--- src/rtl/uart_pkg.sv ---
// Shared UART definitions: receiver state encoding, frame width and the
// default oversampling ratio used by the UART blocks.
package uart_pkg;

  localparam int UART_DATA_BITS    = 8;
  localparam int UART_CLKS_PER_BIT = 16;

  typedef enum logic [2:0] {
    IDLE,
    START,
    DATA,
    STOP,
    BREAK
  } uartRxState_e;

endpackage : uart_pkg

--- src/rtl/uart_rx_sampler.sv ---
// Line conditioning for the UART receiver: a 2-flop synchronizer on the
// asynchronous rx pin plus the bit-decision value used at sample points.
// Define UART_RX_MAJORITY_EN to make each decision a 2-of-3 vote over the
// synchronized line at the decision edge and the two edges before it;
// otherwise the decision is the synchronized line itself.
module uart_rx_sampler (
  input  logic clk,
  input  logic rst,
  input  logic rx,
  output logic rxSync,
  output logic rxVote
);

  logic [1:0] syncFf;

  // Two-stage synchronizer; both stages idle high so reset never looks like a start bit.
  // NOTE: flops are written with non-blocking (<=) so every register samples
  // the pre-edge value of its source; blocking here would collapse the chain.
  always_ff @(posedge clk) begin
    if (rst) begin
      syncFf <= 2'b11;
    end else begin
      syncFf <= {syncFf[0], rx};
    end
  end

  assign rxSync = syncFf[1];

`ifdef UART_RX_MAJORITY_EN
  logic [1:0] hist;

  // History of the synchronized line for the previous two edges.
  always_ff @(posedge clk) begin
    if (rst) begin
      hist <= 2'b11;
    end else begin
      hist <= {hist[0], rxSync};
    end
  end

  assign rxVote = (rxSync & hist[0]) | (rxSync & hist[1]) | (hist[0] & hist[1]);
`else
  assign rxVote = rxSync;
`endif

endmodule : uart_rx_sampler

--- src/rtl/uart_rx.sv ---
// UART 8N1 receiver. Oversamples the serial line CLKS_PER_BIT times per bit,
// checks the start bit at mid-bit, then samples data and stop bits one bit
// period apart. Good frames update rxData with a dataValid pulse; a low stop
// bit gives a frameError pulse and the receiver waits for the line to return
// high. Optional UART_RX_MAJORITY_EN enables 2-of-3 voting in the sampler.
module uart_rx
  import uart_pkg::*;
#(
  parameter int CLKS_PER_BIT = UART_CLKS_PER_BIT
) (
  input  logic                      clk,
  input  logic                      rst,
  input  logic                      rx,
  output logic [UART_DATA_BITS-1:0] rxData,
  output logic                      dataValid,
  output logic                      frameError,
  output logic                      busy
);

  localparam int                CNT_W     = $clog2(CLKS_PER_BIT);
  localparam logic [CNT_W-1:0] HALF_LAST = CNT_W'(CLKS_PER_BIT / 2 - 1);
  localparam logic [CNT_W-1:0] BIT_LAST  = CNT_W'(CLKS_PER_BIT - 1);
  localparam logic [2:0]       IDX_LAST  = 3'(UART_DATA_BITS - 1);

  logic rxSync;
  logic rxVote;

  uartRxState_e              state, stateNext;
  logic [CNT_W-1:0]          clkCnt, clkCntNext;
  logic [2:0]                bitIdx, bitIdxNext;
  logic [UART_DATA_BITS-1:0] shift, shiftNext;
  logic [UART_DATA_BITS-1:0] rxDataNext;
  logic                      dataValidNext;
  logic                      frameErrorNext;

  uart_rx_sampler uSampler (
    .clk    (clk),
    .rst    (rst),
    .rx     (rx),
    .rxSync (rxSync),
    .rxVote (rxVote)
  );

  // State, counters, shift register and registered outputs.
  always_ff @(posedge clk) begin
    if (rst) begin
      state      <= IDLE;
      clkCnt     <= '0;
      bitIdx     <= '0;
      shift      <= '0;
      rxData     <= '0;
      dataValid  <= 1'b0;
      frameError <= 1'b0;
    end else begin
      state      <= stateNext;
      clkCnt     <= clkCntNext;
      bitIdx     <= bitIdxNext;
      shift      <= shiftNext;
      rxData     <= rxDataNext;
      dataValid  <= dataValidNext;
      frameError <= frameErrorNext;
    end
  end

  // Next-state and output decode for the frame FSM.
  always_comb begin
    // NOTE: every variable gets a default before the case so no path leaves
    // one unassigned, which would otherwise infer a latch.
    stateNext      = state;
    clkCntNext     = clkCnt;
    bitIdxNext     = bitIdx;
    shiftNext      = shift;
    rxDataNext     = rxData;
    dataValidNext  = 1'b0;
    frameErrorNext = 1'b0;

    unique case (state)
      IDLE: begin
        if (!rxSync) begin
          stateNext  = START;
          clkCntNext = '0;
        end
      end

      START: begin
        if (clkCnt == HALF_LAST) begin
          clkCntNext = '0;
          if (!rxVote) begin
            stateNext  = DATA;
            bitIdxNext = '0;
          end else begin
            stateNext = IDLE;  // glitch: line back high at mid start bit
          end
        end else begin
          clkCntNext = clkCnt + CNT_W'(1);
        end
      end

      DATA: begin
        if (clkCnt == BIT_LAST) begin
          clkCntNext        = '0;
          shiftNext[bitIdx] = rxVote;
          if (bitIdx == IDX_LAST) begin
            stateNext = STOP;
          end else begin
            bitIdxNext = bitIdx + 3'd1;
          end
        end else begin
          clkCntNext = clkCnt + CNT_W'(1);
        end
      end

      STOP: begin
        if (clkCnt == BIT_LAST) begin
          clkCntNext = '0;
          if (rxVote) begin
            rxDataNext    = shift;
            dataValidNext = 1'b1;
            stateNext     = IDLE;
          end else begin
            frameErrorNext = 1'b1;
            stateNext      = BREAK;
          end
        end else begin
          clkCntNext = clkCnt + CNT_W'(1);
        end
      end

      BREAK: begin
        if (rxSync) begin
          stateNext = IDLE;
        end
      end

      default: stateNext = IDLE;
    endcase
  end

  assign busy = (state != IDLE);

endmodule : uart_rx

--- config.mk ---
export PLATFORM = asap7
export DESIGN_NAME = uart_rx
export DESIGN_NICKNAME = d
export VERILOG_FILES = /design/src/rtl/uart_pkg.sv /design/src/rtl/uart_rx_sampler.sv /design/src/rtl/uart_rx.sv
export SDC_FILE = /design/constraint.sdc
export NUM_CORES = 1
export LEC_CHECK = 0
export BUFFER_PORTS_ARGS = -buffer_cell BUFx4_ASAP7_75t_R
export CAP_MARGIN = 20
export CELL_PAD_IN_SITES_DETAIL_PLACEMENT = 1
export CELL_PAD_IN_SITES_GLOBAL_PLACEMENT = 1
export CORE_MARGIN = 1
export CORE_UTILIZATION = 46
export CORNER = BC
export DETAILED_ROUTE_END_ITERATION = 16
export PLACE_DENSITY = 0.85
export SYNTH_ARGS = -nofsm -noshare
export SYNTH_HDL_FRONTEND = slang
export SYNTH_HIERARCHICAL = 1
export SYNTH_MINIMUM_KEEP_SIZE = 0
export SYNTH_SLANG_ARGS = --single-unit
export TNS_END_PERCENT = 50
--- constraint.sdc ---
# times in ps, capacitances in fF
create_clock -name clk -period 210 [get_ports clk]
set_input_delay 21 -clock clk [delete_from_list [all_inputs] [get_ports clk]]
set_output_delay 21 -clock clk [all_outputs]
set_load 2 [all_outputs]
==> results of run 1 <==
[cells in the mapped netlist (all sizes together) (2+ instances only)]
| cell type | instances | share of area, % |
|---|---|---|
| OR4 | 8 | 4.1 |
| OR2 | 4 | 1.7 |
| XOR2 | 3 | 2.3 |
| BUF | 8 | 3.1 |
| AOI21 | 3 | 1.7 |
| INV | 22 | 4.6 |
| AND4 | 3 | 1.5 |
| NAND2 | 22 | 9.2 |
| OA21 | 4 | 2.0 |
| OR3 | 16 | 6.9 |
| AND5 | 2 | 2.0 |
| NOR2 | 4 | 1.7 |
| AND3 | 8 | 3.3 |
| AND2 | 6 | 2.5 |
| DFFHQN | 30 | 42 |
| OA211 | 19 | 11 |
[power by group through the flow]
stage	sequential (uW)	clock, uW	combinational (uW)
2_1_floorplan	260	0	141
3_3_place_gp	260	0	176
3_5_place_dp	260	0	183
4_1_cts	252	159	183
5_1_grt	252	164	192
6_report	252	156	184
[cells in the final DEF, fill, tap and decap left out]
| cell | n |
|---|---|
| BUFx4 | 13 |
| OR4x1 | 5 |
| BUFx2 | 8 |
| AND5x2 | 1 |
| OR3x4 | 1 |
| INVx1 | 22 |
| AND5x1 | 1 |
| NOR2x1 | 4 |
| OR2x2 | 4 |
| OA211x2 | 19 |
| AND4x1 | 3 |
| OR3x1 | 15 |
| OA21x2 | 4 |
| XOR2x2 | 3 |
| AOI21x1 | 3 |
| AO21x1 | 1 |
| AND3x1 | 8 |
| NAND2x1 | 22 |
| BUFx4f | 1 |
| OR4x2 | 3 |
| AND2x2 | 6 |
| BUFx12 | 1 |
| NOR3x1 | 1 |
| DFFHQNx1 | 30 |
| BUFx3 | 11 |
[worst max path at each step]
stage	start	endpoint	slack (ps)	depth (start not counted)
2_1_floorplan	clkCnt[0]	shift[6]	13	5
3_3_place_gp	clkCnt[2]	shift[6]	16	5
3_5_place_dp	clkCnt[2]	state[2]	13	5
4_1_cts	clkCnt[2]	state[2]	15	5
5_1_grt	clkCnt[2]	shift[2]	10	5
6_report	clkCnt[2]	shift[6]	15	5
[final cells by class]
cell class	count	area share [%]
clock buffers	8	3.16
flip-flops and latches	30	35.1
multi-input cells	104	42.4
inverters	22	3.86
well taps	48	5.62
repair buffers	26	9.78
[repair_timing]
action / CTS / global route
hold buffers: 1 / 1
setup buffers: 0 / 0
hold endpoints to repair: 2 / 1
[worst max-delay path: stages, from the launching register on]
cell	delay, ps
DFFHQNx1	51
OR4x1	33
OR4x2	42
OR4x1	33
NAND2x1	9
OA211x2	20
[kinds of logic after synthesis]
| family | after synthesis | synth area share, % |
|---|---|---|
| XOR/XNOR | 3 | 2.30 |
| buffers and inverters | 30 | 7.67 |
| AO/OA/AOI/OAI | 27 | 14.6 |
| AND/OR/NAND/NOR | 74 | 33.6 |
| flip-flops | 30 | 41.8 |
[layer usage]
metal | wire, um | vias up | share of wire (%)
M1 | - | 610 | -
M2 | 156 | 824 | 39
M3 | 211 | 63 | 52
M4 | 22 | 13 | 5.5
M5 | 11 | 0 | 2.7
M6 | 0 | 0 | 0
M7 | 0 | - | 0
[metrics by stage]
step	setup WS, ps	utilization (%)	power (uW)	instances	hold slack, ps
6_report	14.9	57.4	592	238	7.00
5_1_grt	9.82	57.4	609	238	5.77
3_5_place_dp	12.8	55.2	443	228	31.1
3_3_place_gp	15.6	55.2	436	228	31.1
4_1_cts	15.3	57.2	594	237	0.777
2_1_floorplan	12.7	-	401	164	15.7
[state kept, by name (all words and copies together), names as in the netlist]
signal           count
clkCnt               4
state                3
rxData               8
frameError           1
bitIdx               3
shift                8
uSampler/syncFf      2
dataValid            1
==> metrics.md, run 1 <==
| Metric | Value |
|---|---|
| Outcome | finished, final reports clean |
| Ys async rst share | 0% |
| Leak Pwr | 0.0169 uW |
| Register area | 8.75 um^2 |
| Min-delay worst type | input pin to flop |
| Total global routing overflow | 0 |
| Reg power frac | 42.5% |
| Post-DP HPWL | 290 um |
| CTS resizes | 0 |
| DR vias | 1510 |
| Switching fraction of total power | 31.1% |
| Largest net degree at the start of global routing | 16 |
| Synthesized net count | 167 |
| Total Die Area | 76.5 um^2 |
| Yosys warns | 33 |
| Vias in the first global route | 1471 |
| CP Capture Type | flop |
| GR Util M3 | 14.7% |
| R2R Setup Slk | 15 ps |
| CTS buffer count | 5 |
| Setup Viol. Count Final | 0 |
| Fin. max-slew vios | 0 |
| Post-Synthesis Cells | 164 |
| R2R depth | 5 |
| M4 usage | 2.04% |
| Initial Util | 48.2% |
| # DRC | 0 |
| Type of origin of the critical path | flop |
| Fin area | 24.9 um^2 |
| # diodes | 0 |
| IO Count | 14 |
| Vias per cell | 6.34 |
| Share of cells above drive strength 1 | 39.5% |
| Final ANT Viol Nets | 0 |
| Power Density | 23800 nW/um^2 |
| CTS max path bufs | 2 |
| CP Data Arrival Time | 225 ps |
| DR WL/cell | 1.69 um |
| Rows | 24 |
| Root Buffer | BUFx2 |
| Tot GR Track Use | 6.97% |
| Fill count | 321 |
| Worst Skew | 2.56 ps |
| Skew-Pair Late Insertion Delay | 37 ps |
| Routability Congestion | 0.493 |
| First-pass GRT wire length | 673 um |
| DRT iter0 DRCs | 12 |
| FF-to-FF End | shift[6] |
| WP data required | 240 ps |
| Relative slew slack | 80.0% |
| Crit path time final | 195 ps |
| P_int | 408 uW |
| Yosys reg bits | 30 |
| Least-Margin Pin Slew | 64.0 ps |
| Final period util | 92.9% |
| CTS tree | built |
| R2R Path Start | clkCnt[2] |
| Gate power share | 31.1% |
| Crit path kind | flop to flop |
| IO buf count | 13 |
| Nets | 192 |
| HP Start | rst |
| H-tree Lvls | 2 |
| Syn-to-layout area delta | 19.0% |
| Pre-antenna DRT Iters | 2 |
| Max-capacitance violation count | 0 |
| M2 usage | 14.2% |
| TNS Setup | 0 ps |
| Top Usage Layer GRT | M3 |
| Avg Inst Size Synth | 0.128 um^2 |
| Area post-placement | 24.0 um^2 |
| RSZ-0062 raised after global routing | no |
| Core Area | 43.4 um^2 |
| Crit-path max FO | 8 |
| Clk slew on worst S/H paths | 21 ps |
| Hold path endpoint | state[0] |
| Main flop type after synthesis | DFFHQNx1 |
| Max Fclk | 5.12 GHz |
| CTS Sinks | 30 |
| Final WL | 402 um |
| Final hold violations | 0 |
| Worst vdd ir | 4.56 mV |
| Die Wd | 8.74 um |
| Worst Hold Depth | 3 |
| Clock power share | 26.4% |
| Multi-input logic area | 10.6 um^2 |
| Cell Area, Synth | 20.9 um^2 |
| Sequential fraction of the synthesis area | 41.8% |
| Sw power | 184 uW |
| Unique masters post-synth | 23 |
| Die Y | 8.74 um |
(Power assumes the default switching activity.)
==> run 2, diff against run 1 <==
--- a/config.mk
+++ b/config.mk
@@ -14,6 +14,7 @@
 export CORNER = BC
 export DETAILED_ROUTE_END_ITERATION = 16
 export PLACE_DENSITY = 0.85
+export SLEW_MARGIN = 20
 export SYNTH_ARGS = -nofsm -noshare
 export SYNTH_HDL_FRONTEND = slang
 export SYNTH_HIERARCHICAL = 1
==> constraint.sdc (replaced) <==
# times in ps, capacitances in fF
create_clock -name clk -period 204 [get_ports clk]
set_input_delay 20.4 -clock clk [delete_from_list [all_inputs] [get_ports clk]]
set_output_delay 20.4 -clock clk [all_outputs]
set_load 1 [all_outputs]
==> run 2 against run 1 <==
  * Non-clock buffer count is the same
  * Utilization is the same
  * Global-route usage shrank 0.28 points
  * Combinational power grew 4%
  * Sequential cell count is the same
  * Clock power grew 3%
  * Setup slack lost 6.4 ps
  * Largest power group unchanged
  * First-iteration DRC count grew to 3.5 times the previous value
  * Register-to-register slack lost 6 ps
  * Clock skew grew 0.36 ps
  * Sequential power is essentially flat
==> metrics.md, run 2 (synthesis results as in run 1) <==
| Metric | Value |
|---|---|
| Outcome | finished, final reports clean (unchanged) |
| CTS max path bufs | 2 (unchanged) |
| Final Power | 606 uW (was 592 uW) |
| Tot GR Track Use | 6.69% (was 6.97%) |
| CTS resizes | 0 (unchanged) |
| DR vias | 1481 (was 1510) |
| Largest registers | rxData (8), shift (8), clkCnt (4) (unchanged) |
| Final worst setup slack | 8.49 ps (was 14.9 ps) |
| Leak Pwr | 0.0169 uW (about the same) |
| M2 Wirelength | 145 um (was 156 um) |
| M4 WL post-DR | 21 um (was 22 um) |
| Vias per cell | 6.22 (was 6.34) |
| Reg power frac | 41.9% (was 42.5%) |
| Worst vdd ir | 4.22 mV (was 4.56 mV) |
| Final WL | 385 um (was 402 um) |
| Largest net degree at the start of global routing | 16 (unchanged) |
| CP Data Arrival Time | 226 ps (was 225 ps) |
| Clk slew on worst S/H paths | 21 ps (about the same) |
| WP data required | 234 ps (was 240 ps) |
| Die Wd | 8.74 um (unchanged) |
| Initial Util | 48.2% (unchanged) |
| Post-Layout Cell Count | 238 (unchanged) |
| Sw power | 186 uW (was 184 uW) |
| Pre-antenna DRT Iters | 2 (unchanged) |
| Final ANT Viol Nets | 0 (unchanged) |
| Least-Margin Pin Slew | 53.6 ps (was 64.0 ps) |
| Post-DP HPWL | 287 um (was 290 um) |
| Total Die Area | 76.5 um^2 (unchanged) |
| Root Buffer | BUFx2 (unchanged) |
| CTS buffer count | 5 (unchanged) |
| Crit path time final | 196 ps (was 195 ps) |
| IO buf count | 13 (unchanged) |
| Post-placement cell count | 228 (unchanged) |
| Nets | 192 (unchanged) |
| Max-capacitance violation count | 0 (unchanged) |
| Min-delay worst type | input pin to flop (unchanged) |
| Relative slew slack | 83.3% (was 80.0%) |
| Pre-CTS setup slack | 5.85 ps (was 12.8 ps) |
| CTS Sinks | 30 (unchanged) |
| Most frequent cells in the layout | 30 x DFFHQNx1, 22 x INVx1, 22 x NAND2x1, 19 x OA211x2, 15 x OR3x1 (unchanged) |
| Die Y | 8.74 um (unchanged) |
| Core Area | 43.4 um^2 (unchanged) |
| Post-CTS Setup Inserts | 0 (unchanged) |
| H-tree Lvls | 2 (unchanged) |
| Syn-to-layout area delta | 19.0% (unchanged) |
| Fin. max-slew vios | 0 (unchanged) |
| Final period util | 95.8% (was 92.9%) |
| Final hold violations | 0 (unchanged) |
| Skew-Pair Late Insertion Delay | 37 ps (about the same) |
| Crit-path max FO | 8 (unchanged) |
| # hold bufs at CTS | 1 (unchanged) |
| IO Count | 14 (unchanged) |
| TNS Setup | 0 ps (unchanged) |
| Vias in the first global route | 1444 (was 1471) |
| Share of cells above drive strength 1 | 39.5% (unchanged) |
| Routability Congestion | 0.481 (was 0.493) |
| Gate power share | 31.5% (was 31.1%) |
| Clock power share | 26.6% (was 26.4%) |
| P_int | 420 uW (was 408 uW) |
| Rows | 24 (unchanged) |
| # diodes | 0 (unchanged) |
| Total global routing overflow | 0 (unchanged) |
| First-pass GRT wire length | 639 um (was 673 um) |
| Worst Skew | 2.92 ps (was 2.56 ps) |
| Setup Viol. Count Final | 0 (unchanged) |
| Switching fraction of total power | 30.7% (was 31.1%) |
| Power Density | 24300 nW/um^2 (was 23800 nW/um^2) |
| Final hold slack | 6.19 ps (was 7.00 ps) |
| Crit path kind | flop to flop (unchanged) |
| # DRC | 0 (unchanged) |
| RSZ-0062 raised after global routing | no (unchanged) |
| DR WL/cell | 1.62 um (was 1.69 um) |
| Most common cell after layout, fill and taps aside | DFFHQNx1 (unchanged) |
| DRT iter0 DRCs | 42 (was 12) |
| CP Capture Type | flop (unchanged) |
| Max Fclk | 5.11 GHz (was 5.12 GHz) |
| Fill count | 329 (was 321) |
| CTS tree | built (unchanged) |
| Type of origin of the critical path | flop (unchanged) |
| M3 Wirelength | 207 um (was 211 um) |
[run 2: power groups by stage]
stage	clock, uW	sequential, uW	combinational (uW)
floorplan	0	268	143
CTS	163	254	190
global route	170	254	199
finish	161	254	191
global placement	0	262	185
detailed placement	0	263	189
[run 2: cell type report]
cell class	count	area (um^2)	area share, %
multi-input cells	104	10.6	42.4
flip-flops and latches	30	8.75	35.1
repair buffers	26	2.43	9.78
well taps	48	1.40	5.62
inverters	22	0.962	3.86
clock buffers	8	0.787	3.16
[run 2: path summary, 6_finish.rpt]
| check | slack [ps] | start | endpoint | cells past startpoint |
|---|---|---|---|---|
| setup reg to reg | 8 | clkCnt[2] | shift[6] | 5 |
| setup / recovery | 8 | clkCnt[2] | shift[6] | 5 |
| hold / removal | 6 | rst | state[2] | 3 |
| hold reg to reg | 32 | uSampler/syncFf[0] | uSampler/syncFf[1] | 1 |
[run 2: routing by layer]
| layer | share of wire (%) | track usage [%] | vias up |
|---|---|---|---|
| M7 | 0 | 0 | - |
| M6 | 0 | 0 | 0 |
| M5 | 2.9 | 2.53 | 0 |
| M4 | 5.5 | 2.90 | 13 |
| M3 | 54 | 14.4 | 37 |
| M2 | 38 | 12.6 | 821 |
| M1 | - | - | 610 |
[run 2: worst max-delay path, stage by stage, from the launching register on]
cell and delay, ps:
DFFHQNx1 51, OR4x1 33, OR4x2 42, OR4x1 32, NAND2x1 8, OA211x2 20
[run 2: stage by stage]
step	instance area, um^2	utilization, %
after CTS	24.8	57.2
final	24.9	57.4
after global routing	24.9	57.4
after floorplan	20.9	-
after detailed placement	24.0	55.2
after global placement	24.0	55.2
